<file path="src/rtl/systolic_pkg.sv">
// rtl/systolic_pkg.sv - shared state type, defaults and timing helper for the systolic run sequencer
package systolic_pkg;

  typedef enum logic [2:0] {
    IDLE,
    CLEAR,
    FETCH,
    DRAIN,
    CAPTURE,
    DONE
  } seq_state_t;

  localparam int MATRIX_SIZE_DEF = 4;
  localparam int BRAM_DEPTH_DEF  = 2;

  // Wavefront skew across the array plus pipeline slack before outputs settle.
  function automatic int drain_cycles(input int matrix_size);
    return 2 * matrix_size + 2;
  endfunction

endpackage

</file>
<file path="src/rtl/seq_delay.sv">
// rtl/seq_delay.sv - 1-bit shift register that aligns control with BRAM read latency
module seq_delay #(
  parameter int LEN = 1
) (
  input  logic clk,
  input  logic reset,
  input  logic d,
  output logic q
);

  logic [LEN-1:0] sr;

  always_ff @(posedge clk) begin
    if (reset) sr <= '0;
    else       sr <= (sr << 1) | LEN'(d);
  end

  assign q = sr[LEN-1];

endmodule

</file>
<file path="src/rtl/systolic_sequencer.sv">
// rtl/systolic_sequencer.sv - run-level pass sequencer for the 4x4 systolic matmul datapath
// Optional busy-cycle counter built only when SYSTOLIC_SEQ_PERF_CNT_EN is defined.
module systolic_sequencer
  import systolic_pkg::*;
#(
  parameter int MATRIX_SIZE  = MATRIX_SIZE_DEF,
  parameter int BRAM_DEPTH   = BRAM_DEPTH_DEF,
  parameter int BRAM_LATENCY = 1,
  parameter int DRAIN_CYCLES = drain_cycles(MATRIX_SIZE),
  parameter int TILE_W       = 8
) (
  input  logic                  clk,
  input  logic                  reset,
  input  logic                  start,
  input  logic                  abort,
  input  logic [TILE_W-1:0]     tile_count,
  output logic                  busy,
  output logic                  done,
  output logic                  bram_en,
  output logic [BRAM_DEPTH-1:0] address,
  output logic                  acc_clear,
  output logic                  enable_cu,
  output logic                  capture,
  output logic [TILE_W-1:0]     tiles_left,
  output logic [31:0]           cycle_count
);

  localparam int CNT_W = $clog2(DRAIN_CYCLES + MATRIX_SIZE + 1);

  seq_state_t            state_q, state_d;
  logic [CNT_W-1:0]      cnt_q, cnt_d;
  logic [BRAM_DEPTH-1:0] idx_q, idx_d;
  logic [BRAM_DEPTH-1:0] addr_d;
  logic [TILE_W-1:0]     tiles_d;
  logic                  fetch_or_drain;

  always_comb begin
    state_d = state_q;
    cnt_d   = cnt_q;
    idx_d   = idx_q;
    addr_d  = address;
    tiles_d = tiles_left;
    case (state_q)
      IDLE: begin
        if (start && !abort) begin
          if (tile_count != '0) begin
            state_d = CLEAR;
            tiles_d = tile_count;
            idx_d   = '0;
          end else begin
            state_d = DONE;
          end
        end
      end
      CLEAR: begin
        state_d = FETCH;
        cnt_d   = '0;
        addr_d  = BRAM_DEPTH'(idx_q * MATRIX_SIZE);
      end
      FETCH: begin
        if (cnt_q == CNT_W'(MATRIX_SIZE - 1)) begin
          state_d = DRAIN;
          cnt_d   = '0;
        end else begin
          cnt_d  = cnt_q + CNT_W'(1);
          addr_d = address + BRAM_DEPTH'(1);
        end
      end
      DRAIN: begin
        if (cnt_q == CNT_W'(DRAIN_CYCLES - 1)) state_d = CAPTURE;
        else                                   cnt_d   = cnt_q + CNT_W'(1);
      end
      CAPTURE: begin
        tiles_d = tiles_left - TILE_W'(1);
        idx_d   = idx_q + BRAM_DEPTH'(1);
        state_d = (tiles_left > TILE_W'(1)) ? CLEAR : DONE;
      end
      DONE:    state_d = IDLE;
      default: state_d = IDLE;
    endcase
    if (abort && state_q != IDLE) begin
      state_d = IDLE;
      cnt_d   = '0;
      idx_d   = '0;
      addr_d  = '0;
      tiles_d = '0;
    end
  end

  // Outputs are flops loaded from the next state so they change with the state register.
  always_ff @(posedge clk) begin
    if (reset) begin
      state_q    <= IDLE;
      cnt_q      <= '0;
      idx_q      <= '0;
      address    <= '0;
      tiles_left <= '0;
      busy       <= 1'b0;
      done       <= 1'b0;
      bram_en    <= 1'b0;
      acc_clear  <= 1'b0;
      capture    <= 1'b0;
    end else begin
      state_q    <= state_d;
      cnt_q      <= cnt_d;
      idx_q      <= idx_d;
      address    <= addr_d;
      tiles_left <= tiles_d;
      busy       <= state_d inside {CLEAR, FETCH, DRAIN, CAPTURE};
      done       <= (state_d == DONE);
      bram_en    <= (state_d == FETCH);
      acc_clear  <= (state_d == CLEAR);
      capture    <= (state_d == CAPTURE);
    end
  end

  assign fetch_or_drain = (state_q == FETCH) || (state_q == DRAIN);

  seq_delay #(
    .LEN(BRAM_LATENCY)
  ) u_cu_delay (
    .clk  (clk),
    .reset(reset || abort),
    .d    (fetch_or_drain),
    .q    (enable_cu)
  );

`ifdef SYSTOLIC_SEQ_PERF_CNT_EN
  logic start_ok;
  assign start_ok = (state_q == IDLE) && start && !abort;

  always_ff @(posedge clk) begin
    if (reset)                           cycle_count <= '0;
    else if (start_ok)                   cycle_count <= '0;
    else if (busy && cycle_count != '1)  cycle_count <= cycle_count + 32'd1;
  end
`else
  assign cycle_count = '0;
`endif

endmodule

</file>
<file path="config.mk">
export PLATFORM = ihp-sg13g2
export DESIGN_NAME = systolic_sequencer
export DESIGN_NICKNAME = d
export VERILOG_FILES = /design/src/rtl/systolic_pkg.sv /design/src/rtl/seq_delay.sv /design/src/rtl/systolic_sequencer.sv
export SDC_FILE = /design/constraint.sdc
export NUM_CORES = 1
export LEC_CHECK = 0
export BUFFER_PORTS_ARGS = -buffer_cell sg13g2_buf_1
export CELL_PAD_IN_SITES_DETAIL_PLACEMENT = 1
export CELL_PAD_IN_SITES_GLOBAL_PLACEMENT = 2
export CORE_MARGIN = 18
export CORE_UTILIZATION = 30
export DETAILED_ROUTE_END_ITERATION = 10
export GPL_TIMING_DRIVEN = 0
export PLACE_DENSITY_LB_ADDON = 0.1
export SLEW_MARGIN = 15
export SYNTH_ARGS = -nofsm -noshare
export SYNTH_HDL_FRONTEND = slang
export SYNTH_SLANG_ARGS = --single-unit
</file>
<file path="constraint.sdc">
create_clock -name clk -period 1.2 [get_ports clk]
set_input_delay 0.06 -clock clk [delete_from_list [all_inputs] [get_ports clk]]
set_output_delay 0.06 -clock clk [all_outputs]
set_load 0.03 [all_outputs]
</file>
== Yosys cells after proc, flatten, opt, wreduce, memory -nomap -nowiden ==
Index checks and enable logic that the tools add are counted.
Storage, ports and cells
  output and inout port bits: 48
  register bits after elaboration: 23
  input port bits: 12
  word-level logic and storage cells: 60
Cells by class
  muxes and demuxes: 15
  reductions and logical operators: 16
  $lt $le $gt $ge: 1
  add/subtract/negate cells: 3
  eq/ne operators: 15
Operators by type and width (number)
  $mux W3: 6
  $mux W8: 2
  $pmux W8 S2: 1
  $pmux W3 S5: 1
  $eq A3 B2 Y1 const B: 4
  $pmux W4 S3: 1
  $eq A3 B3 Y1 const B: 3
  $gt A8 B1 Y1 const B: 1
  $mux W4: 2
  $ne A2 B2 Y1 const B: 4
  $reduce_bool A8 Y1: 1
  $sub A8 B1 Y8 const B: 1
  $eq A3 B1 Y1 const B: 2
  $reduce_bool A3 Y1: 2
  $add A4 B1 Y4 const B: 1
  $eq A4 B2 Y1 const B: 1
  $eq A4 B4 Y1 const B: 1
  $pmux W2 S2: 1
  $reduce_and A2 Y1: 2
  $reduce_bool A2 Y1: 2
  $reduce_bool A4 Y1: 1
  $logic_not A3 Y1: 1
  $reduce_and A3 Y1: 1
  $add A2 B1 Y2 const B: 1
  5 further kinds: 7

== Depth between registers and ports, before layout ==
Gate-level depths: netlist of run 1.
  depth after elaboration: 7
  mapped depth: 7
  gate-level depth less buffers: 5

== Cells and area by module ==
From an unflattened synthesis of run 1, not the netlist that was laid out.
Unflattened totals
  cells, all modules: 177
  area total of the unflattened synthesis: 2561.9 um2
By module, submodules not included
  systolic_sequencer: cells each 174, instances 1, area an instance 2492.9 um2, sequential area each 1077.8 um2
  seq_delay: cells each 3, instances 1, area an instance 68.9 um2, sequential area each 49.0 um2

== Worst setup path before layout of run 1 ==
No wires, ideal clock.
  kind: register to register
  from: register state_q[0]
  to: register tiles_left[5]
  stages on the path, launching flop included: 8
  data required time: 1076 ps
  setup slack: 124 ps
  setup time: 124 ps
  buffers on the path: 2
  period minus slack after synthesis: 1076 ps
  arrival: 952 ps
  cells stage by stage: dfrbpq_1 buf_16 nor2_2 and2_1 buf_8 nand3_1 o21ai_1 nor3_2
On the way
  longest elaborated chain between the ends: 3
  elaborated cells between the ends (all ways): 10
  classes of those cells: eq/ne (3); mux (1); reduce/logical (6)
RTL lines
  start, declared: line systolic_sequencer.sv:30  | seq_state_t state_q, state_d;
  start signal, assigned: line systolic_sequencer.sv:104  | state_q <= state_d;
  $eq A3 B3 Y1, or another cell as far along
  $reduce_bool A2 Y1 (no line), or another cell as far along
  $reduce_and A3 Y1 (no line) / $reduce_or A2 Y1 (equally long branches)
  end signal, assigned: line systolic_sequencer.sv:108  | tiles_left <= tiles_d;
  end, declared: line systolic_sequencer.sv:24  | output logic [TILE_W-1:0] tiles_left,
Parallel ways exist; a longest one is shown, timed or not.
A chain may end at the register's enable or synchronous reset.

== Final worst setup path of run 1 ==
  from: register state_q[0]
  to: register tiles_left[1]
The elaborated chain is that of the path after synthesis.

==> results_dict.tcl, run 1 <==
set metrics [dict create \
    fill_cells 672 \
    synth-xor-area-share_pct 1.63 \
    dr_wl_metal4_um 70 \
    grt_max_degree 9 \
    yosysSeqAreaShare_pct 42.2 \
    clkLatencyLatePin_ns 0.19 \
    r2r_end "tiles_left[1]" \
    wl_metal2_mm 3.21 \
    grt_pass1_vias 1590 \
    worst_setup_path_end_kind "register" \
    hp-class "input port to register" \
    cellPowerDensity_nw_per_um2 490 \
    maxCapViolations 0 \
    critPathKind "register to register" \
    final_cells 295 \
    timing.fmax_mhz 854 \
    cts.sinks 23 \
    gr-total-overflow 0 \
    synth_most_common_cell "buf_1" \
    ys.flop_type "dfrbpq_1" \
    clockPowerShare_pct 19.2 \
    tightest_slew_ns 0.242 \
    synth.avg_cell_area_um2 14.1 \
    setup_ws_ns 0.0294 \
    ff_latch_area_um2 1130 \
    yosys-top-cells-count "buf_1, dfrbpq_1, o21ai_1" \
    min_to "u_cu_delay.q" \
    final_nets 308 \
    setup_viol 0 \
    outcome "finished, final reports clean" \
    numCtsBuffers 5 \
    reg2reg_from "state_q[0]" \
    yosys_warnings 1 \
    drc 0 \
    cts_root_buf "buf_4" \
    fin_crit_sh_pct 97.6 \
    worstSetupStartpointType "register" \
    vias 1480 \
    path_clk_slew_ns 0.05 \
    multi_input_area_um2 1200 \
    synth_mux_area_share_pct 0.679 \
    ant_nets 0 \
    p_int_mw 1.33 \
    fanout_violations 0 \
    clockBufferDepth 2 \
    finalCriticalPeriod_ns 1.17 \
    vias_per_cell 5.02 \
    synth_cell_type_count 35 \
    p_sw_mw 0.395 \
    yosysTopAreaCellShare_pct 42.2 \
    die_x_um 130 \
    p_leak_nw 290 \
    skew_ns 0.00714 \
    dp_hpwl_mm 4.98 \
    grt_pass1_wl_mm 10.1 \
    dp_cells 272 \
    rrSetupSlack_ns 0.03 \
    nWellTaps 0 \
    holdPathStages 2 \
    syn_to_final_growth_pct 32.0 \
    hp-start "reset" \
    tritoncts "built" \
    synthTopCellsByArea "dfrbpq_1, buf_1, o21ai_1" \
    worstPathRequired_ns 1.28 \
    dp_worst_setup_slack_ns -0.297 \
    crit_arrival_ns 1.25 \
    synth-simple-area-share_pct 26.6 \
    ioPinCount 60 \
    syn_area_um2 2670 \
    ff2ff_path_depth 10 \
    drt_iter0_drc 46 \
    max-slew-margin-rel_pct 90.3 \
    grt_usage_pct 5.30 \
    rows 24 \
    syn_inst 189 \
    swShare_pct 22.8 \
    crit_start "state_q[0]" \
    p_comb_share_pct 17.0 \
    drive_gt1_share_pct 10.8 \
    drv_slew 0 \
    start_util_pct 31.3 \
    crit_fanout 6 \
    ir_drop_v 0.00215 \
    whs_ns 0.0394 \
    wire_per_inst_um 21.8 \
    gp_congestion 0.497 \
    die_area_um2 17000 \
    routed-wl-metal3_mm 3.17 \
    rsz0062_at_grt "yes" \
    diodes 0 \
    antenna_found_initial 0 \
    core_um2 8530 \
    timing.final.hold_violations 0 \
    htree_levels 2 \
    seqPwrFrac_pct 63.8 \
    die_h_um 130 \
    synth_comb_area_leader "simple AND/OR/NAND/NOR gates" \
    first_pass_iters 4 \
    synth_seq_cells 23 \
    port-buffer-count 27 \
    cts.hold.buffers_added 0 \
    synth-compound-area-share_pct 14.5 \
    synth.largest_area_cell "dfrbpq_1" \
    wirelength_mm 6.44 \
]
final cells by class:
type                            instances  share of cell area, %
Buffer                                 35                   7.72
Tie cell                               55                   11.3
Clock inverter                          1                  0.154
Clock buffer                            5                   2.06
Sequential cell                        23                   32.1
Multi-Input combinational cell        119                   34.0
Timing Repair Buffer                   49                   11.5
Inverter                                8                   1.24
timing repair:
| action | in CTS | in global routing |
|---|---|---|
| setup endpoints to repair | 21 | 15 |
| pin swaps | 5 | 7 |
| resized for setup | 8 | 9 |
| setup buffers | 11 | 8 |
how the worst max path moves through the flow:
stage | end | slack, ns | cells after the start
after global placement | tiles_left[5] | -0.10 | 7
after global routing | busy | -0.06 | 7
after detailed placement | busy | -0.30 | 8
after floorplan | tiles_left[5] | 0.12 | 7
after CTS | tiles_left[5] | 0.02 | 9
final | tiles_left[1] | 0.03 | 10
kinds of logic (layout without fill, tap and decap cells):
group	after synthesis	after routing
DFF	23	23
other	2	55
buffers and inverters	45	98
and+or+nand+nor	75	75
xor gates and xnor gates	3	3
AOI/OAI and AO/OA	40	40
muxes	1	1
worst max-delay path, stage by stage, from the launching register on:
cell      delay, ns
dfrbpq_2       0.20
buf_8          0.08
nor2_2         0.10
buf_2          0.12
and2_1         0.10
buf_8          0.08
nand3_1        0.09
buf_4          0.11
buf_2          0.08
nand2b_1       0.05
a21oi_2        0.05
power by group through the flow:
stage                     Combinational [mW]  Clock [mW]  Sequential [mW]
final                                  0.294       0.332             1.10
after global routing                   0.326       0.383             1.10
after CTS                              0.276       0.353             1.10
after detailed placement               0.265           0             1.11
after global placement                 0.263           0             1.11
after floorplan                        0.185           0             1.13
registers in the layout, summed over array words and instances, names as in the netlist:
name / count
busy: 1
u_cu_delay.q: 1
acc_clear: 1
tiles_left: 8
bram_en: 1
state_q: 3
done: 1
cnt_q: 4
address: 2
capture: 1
cells in the final DEF, fill, tap and decap left out, drive strengths merged:
master | synthesis | routed
xor2 | 2 | 2
xnor2 | 1 | 1
nor4 | 8 | 8
and3 | 1 | 1
nand3 | 5 | 5
or3 | 1 | 1
a221oi | 2 | 2
nand2 | 10 | 10
and2 | 7 | 7
or4 | 1 | 1
or2 | 3 | 3
nor2 | 16 | 16
nand3b | 1 | 1
o21ai | 19 | 19
nand2b | 4 | 4
dfrbpq | 23 | 23
inv | 8 | 9
mux2 | 1 | 1
tiehi | 1 | 23
tielo | 1 | 32
nor2b | 3 | 3
a21o | 3 | 3
and4 | 1 | 1
nand4 | 3 | 3
a21oi | 14 | 14
a22oi | 2 | 2
nor3 | 11 | 11
buf | 37 | 89
layer usage:
metal	vias to the layer above	track usage [%]	part of all wire, %
Metal1	792	-	-
Metal3	12	9.08	49
Metal2	676	12.5	50
Metal4	0	0	1.1
Metal5	-	0	0
stage by stage:
stage,utilization [%],TNS (ns),power (mW),cell area [um2]
after global routing,41.3,-0.318,1.81,3530
after CTS,40.2,0,1.73,3430
after floorplan,-,0,1.32,3060
final,41.3,0,1.73,3530
after detailed placement,38.4,-4.35,1.38,3270
after global placement,38.1,-0.396,1.38,3250
Power figures use the tool's default switching activity.
==> run 2: changes to the inputs <==
Settings changed: ABC_AREA set to 1, CELL_PAD_IN_SITES_DETAIL_PLACEMENT 1 to 0, CORE_UTILIZATION 30 to 29.
==> run 2 against run 1 <==
Sequential power about the same. Die area up 0.82%. Global-route usage shrank 0.74 points. Synthesized area is 2.2% lower. Clock skew shrank 0.0017 ns. Sequential share of layout area grew 1.8 points. Worst hold slack worse by 0.0073 ns. Critical path type unchanged. Largest cell class is now sequential cells.
==> results_dict.tcl, run 2 <==
set metrics [dict create \
    dp_cells 292 \
    final_common_cell "buf_1" \
    tightest_slew_ns 0.204 \
    syn_inst 210 \
    ir_drop_v 0.00567 \
    synth.largest_area_cell "dfrbpq_1" \
    drt_iter0_drc 50 \
    synth.avg_cell_area_um2 12.4 \
    cpMostUsedCell "nand2_1" \
    die_h_um 131 \
    crit_chain "nor2_2 > nand2_2 > nand2_1 > nand2b_2 > buf_4 > buf_2 > a21oi_2 > nand2_1 > a21oi_1" \
    synth-xor-area-share_pct 0.556 \
    r2r_end "cnt_q[0]" \
    final_cell_mix "buf_1, nand2_1, tielo, nor2_1" \
    fin_crit_sh_pct 91.9 \
    holdPathStages 2 \
    drv_slew 0 \
    rrSetupSlack_ns 0.1 \
    slowest_stage "dfrbpq_1" \
    syn_to_final_growth_pct 27.6 \
    wire_per_inst_um 18.2 \
    nWellTaps 0 \
    vias 1299 \
    yosys-top-cells-count "nand2_1, buf_1, nor2_1" \
    critPathKind "register to register" \
    core_um2 8580 \
    setup_ws_ns 0.0974 \
    start_util_pct 30.4 \
    synth_mux_area_share_pct 0 \
    crit_arrival_ns 1.17 \
    port-buffer-count 27 \
    path_clk_slew_ns 0.05 \
    clockBufferDepth 2 \
    cts.sinks 23 \
    power.total_mw 1.71 \
    synth_cell_type_count 24 \
    worstPathRequired_ns 1.27 \
    maxCapViolations 0 \
    gp_congestion 0.504 \
    die_area_um2 17100 \
    clkLatencyLatePin_ns 0.19 \
    final_nets 312 \
    final_core_utilization_pct 38.8 \
    yosys_warnings 1 \
    hp-class "input port to register" \
    yosysSeqAreaShare_pct 43.2 \
    numCtsBuffers 5 \
    ys.flop_type "dfrbpq_1" \
    crit_fanout 8 \
    fanout_violations 0 \
    ff_latch_area_um2 1130 \
    reg2reg_from "state_q[0]" \
    worst_setup_path_end_kind "register" \
    syn_area_um2 2610 \
    synth-compound-area-share_pct 10.9 \
    timing.fmax_mhz 907 \
    path_buf_inv 2 \
    grt_pass1_wl_mm 8.65 \
    skew_ns 0.00541 \
    ioPinCount 60 \
    dp_hpwl_mm 4.55 \
    synth_seq_cells 23 \
    wirelength_mm 5.45 \
    grt_max_degree 9 \
    die_x_um 131 \
    largest_reg_flops 8 \
    p_leak_nw 325 \
    ant_nets 0 \
    yosysTopAreaCellShare_pct 43.2 \
    synth_comb_area_leader "simple AND/OR/NAND/NOR gates" \
    cellPowerDensity_nw_per_um2 513 \
    grt_usage_pct 4.56 \
    gr-total-overflow 0 \
    timing.final.hold_violations 0 \
    max-slew-margin-rel_pct 91.9 \
    grt_pass1_vias 1348 \
    htree_levels 2 \
    finalCriticalPeriod_ns 1.10 \
    vias_per_cell 4.34 \
    regMostFlops "tiles_left" \
    rsz0062_at_grt "yes" \
    antenna_found_initial 0 \
    min_to "u_cu_delay.q" \
    ff2ff_path_depth 9 \
    fill_cells 614 \
    setup_viol 0 \
    synth-simple-area-share_pct 30.4 \
    dp_worst_setup_slack_ns -0.0157 \
    diodes 0 \
    first_pass_iters 4 \
    slowest_delay_ns 0.22 \
    drc 0 \
    crit_family "simple AND/OR/NAND/NOR gates" \
    drive_gt1_share_pct 8.36 \
    worstSetupStartpointType "register" \
    tritoncts "built" \
    cts_root_buf "buf_4" \
    hp-start "abort" \
    synth_most_common_cell "nand2_1" \
    setup_tns_ns 0 \
    rows 24 \
    outcome "finished, final reports clean" \
    synthTopCellsByArea "dfrbpq_1, nand2_1, buf_1" \
    final_cells 299 \
    multi_input_area_um2 1110 \
    reg_top3 "tiles_left: 8 flops, cnt_q: 4 flops, state_q: 3 flops" \
]
run 2: report_power, final:
part | switching [mW] | internal [mW]
combinational | 0.201 | 0.0809
clock | 0.169 | 0.156
sequential | 0.0197 | 1.08
total | 0.390 | 1.32
run 2: metrics by stage:
stage / instance area [um2] / hold slack [ns]
final: 3330 / 0.0321
after global routing: 3330 / 0.0506
after CTS: 3300 / 0.0243
after detailed placement: 3210 / 0.192
after global placement: 3190 / 0.203
after floorplan: 3000 / 0.118
run 2: cell families after synthesis:
| kind of cell | after synthesis |
|---|---|
| other cells | 2 |
| compound gates | 31 |
| simple gates | 98 |
| buf+inv | 55 |
| flops | 23 |
| xor+xnor | 1 |
run 2: worst max-delay path by stage:
stage / from / to / slack, ns / cells past startpoint
finish: state_q[0] / cnt_q[0] / 0.1 / 9
global route: state_q[0] / busy / -0.003 / 7
CTS: state_q[0] / cnt_q[0] / 0.03 / 9
detailed placement: state_q[0] / cnt_q[0] / -0.02 / 9
global placement: tiles_left[1] / tiles_left[4] / 0.10 / 6
floorplan: tiles_left[0] / tiles_left[4] / 0.23 / 6
run 2: layout make-up:
type                    instances  area share, %
clock buffers                   5           2.18
multi-input cells             130           33.4
flip-flops and latches         23           33.8
inverters                      21           3.81
repair buffers                 30           6.92
clock inverters                 1          0.163
plain buffers                  34           7.68
tie cells                      55           12.0
run 2: what timing repair did:
action,in CTS,in global routing
setup buffers,0,0
endpoints found under the setup margin,2,6
hold buffers,1,0
hold endpoints to repair,1,0
gates cloned,0,0
pin swaps,0,1
resized for setup,1,8
run 2: worst reg2reg max path: stages, from the launching register on:
cell,delay [ns]
dfrbpq_1,0.22
nor2_2,0.12
nand2_2,0.08
nand2_1,0.05
nand2b_2,0.07
buf_4,0.09
buf_2,0.13
a21oi_2,0.09
nand2_1,0.06
a21oi_1,0.07
run 2: metal layers:
layer / vias to the layer above / global-route usage (%) / routed length (um)
Metal5: - / 0 / 0
Metal3: 5 / 7.16 / 2360
Metal2: 521 / 11.7 / 3050
Metal1: 773 / - / -
Metal4: 0 / 0 / 38
==> run 3: changes to the inputs <==
Settings changed: CORE_ASPECT_RATIO set to 0.8.
==> run 3 against run 2 <==
Clock-buffer cell count unchanged. Core utilization fell by 0.57 points. First-iteration DRC count shrank 22%. Sequential power about the same. Global-route usage up 0.20 points. Largest cell class unchanged. Worst hold slack got worse by 0.0076 ns. Die area rose by 0.25%. Total power rose by 0.51%. Sequential share of layout area down 0.24 points. Highest routed layer unchanged. Largest power group unchanged. Critical endpoint is now tiles_left[0].
==> results_dict.tcl, run 3 (synthesized netlist as in run 2, its figures left out) <==
set metrics [dict create \
    crit_arrival_ns 1.14 \
    swShare_pct 23.0 \
    clockBufferDepth 2 \
    skew_ns 0.00538 \
    rows 22 \
    maxCapViolations 0 \
    ant_nets 0 \
    final_area_um2 3360 \
    die_area_um2 17200 \
    tritoncts "built" \
    wl_metal2_mm 2.48 \
    htree_levels 2 \
    max-slew-margin-rel_pct 90.9 \
    path_clk_slew_ns 0.05 \
    finalCriticalPeriod_ns 1.07 \
    wirelength_mm 5.57 \
    timing.fmax_mhz 935 \
    critPathKind "register to register" \
    setup_tns_ns 0 \
    crit_start "state_q[0]" \
    antenna_found_initial 0 \
    p_leak_nw 341 \
    grt_usage_pct 4.76 \
    drv_slew 0 \
    final_nets 316 \
    core_um2 8780 \
    reg_top3 "tiles_left: 8 flops, cnt_q: 4 flops, state_q: 3 flops" \
    ir_drop_v 0.00407 \
    first_pass_iters 4 \
    worstPathRequired_ns 1.27 \
    vias_per_cell 4.59 \
    gr-total-overflow 0 \
    numCtsBuffers 5 \
    reg2reg_from "state_q[0]" \
    drc 0 \
    grt_pass1_vias 1542 \
    power.total_mw 1.72 \
    final_cells 303 \
    clkLatencyLatePin_ns 0.19 \
    drive_gt1_share_pct 8.25 \
    p_comb_share_pct 16.8 \
    fill_cells 614 \
    port-buffer-count 27 \
    drt_iter0_drc 39 \
    ff2ff_path_depth 7 \
    setup_viol 0 \
    crit_fanout 8 \
    regMostFlops "tiles_left" \
    syn_to_final_growth_pct 28.7 \
    final_common_cell "buf_1" \
    fin_crit_sh_pct 89.1 \
    final_cell_mix "buf_1, nand2_1, tielo, nor2_1, tiehi" \
    largest_reg_flops 8 \
    worst_setup_path_end_kind "register" \
    tightest_slew_ns 0.229 \
    outcome "finished, final reports clean" \
    gp_congestion 0.474 \
    cellPowerDensity_nw_per_um2 511 \
    grt_max_degree 9 \
    clockPowerShare_pct 19.1 \
    hp-start "abort" \
    hp-class "input port to register" \
    worstSetupStartpointType "register" \
    seqPwrFrac_pct 64.1 \
    p_int_mw 1.32 \
    fanout_violations 0 \
    wire_per_inst_um 18.4 \
    die_x_um 142 \
    whs_ns 0.0245 \
    start_util_pct 29.7 \
    multi_input_area_um2 1110 \
    dp_cells 292 \
    dp_hpwl_mm 4.63 \
    holdPathStages 2 \
    dr_wl_metal4_um 39 \
    placed_area_um2 3210 \
    die_h_um 121 \
    cts.sinks 23 \
    timing.final.hold_violations 0 \
    nWellTaps 0 \
    p_sw_mw 0.395 \
    grt_pass1_wl_mm 8.96 \
    ff_latch_area_um2 1130 \
    vias 1392 \
    ioPinCount 60 \
    cts_root_buf "buf_4" \
    diodes 0 \
    routed-wl-metal3_mm 3.05 \
]
==> run 3: power by group through the flow <==
stage	combinational, mW	sequential (mW)	clock, mW
floorplan	0.188	1.14	0
global route	0.326	1.10	0.379
detailed placement	0.273	1.12	0
global placement	0.273	1.12	0
CTS	0.277	1.10	0.347
finish	0.289	1.10	0.327
==> run 3: path summary, 6_finish.rpt <==
check / to / slack (ns)
worst max-delay path: tiles_left[0] / 0.13
worst min-delay path: u_cu_delay.q / 0.02
worst max register to register: tiles_left[0] / 0.13
worst min register to register: address[1] / 0.32
==> run 3: per-stage QoR <==
| step | worst slack (ns) | utilization (%) |
|---|---|---|
| 2_1_floorplan | 0.229 | - |
| 5_1_grt | -0.00429 | 38.3 |
| 3_5_place_dp | 0.0203 | 36.5 |
| 4_1_cts | 0.0603 | 37.6 |
| 3_3_place_gp | 0.0939 | 36.3 |
| 6_report | 0.131 | 38.3 |
==> run 3: repair_timing <==
item                                    CTS  global route
gates resized for setup                   1             8
pin swaps                                 0             2
setup buffers                             0             4
hold buffers                              1             0
endpoints found under the setup margin    1            11
endpoints found under the hold margin     1             0
==> run 3: routing by layer <==
| layer | track usage [%] | up-vias | part of all wire (%) |
|---|---|---|---|
| Metal5 | 0 | - | 0 |
| Metal4 | 0 | 0 | 0.70 |
| Metal3 | 9.08 | 9 | 55 |
| Metal2 | 10.0 | 603 | 45 |
| Metal1 | - | 780 | - |
==> run 3: critical path, cell delays in order, from the launching register on <==
cell      delay [ns]
dfrbpq_1        0.22
nor2_2          0.11
nand2_2         0.12
buf_2           0.11
buf_2           0.12
o21ai_1         0.10
o21ai_1         0.09
a21oi_1         0.07
==> run 3: layout make-up <==
| cell class | count | share of cell area [%] |
|---|---|---|
| Buffer | 34 | 7.61 |
| Inverter | 21 | 3.67 |
| Multi-Input combinational cell | 130 | 33.0 |
| Clock inverter | 1 | 0.162 |
| Tie cell | 55 | 11.9 |
| Clock buffer | 5 | 2.16 |
| Sequential cell | 23 | 33.6 |
| Timing Repair Buffer | 34 | 7.88 |
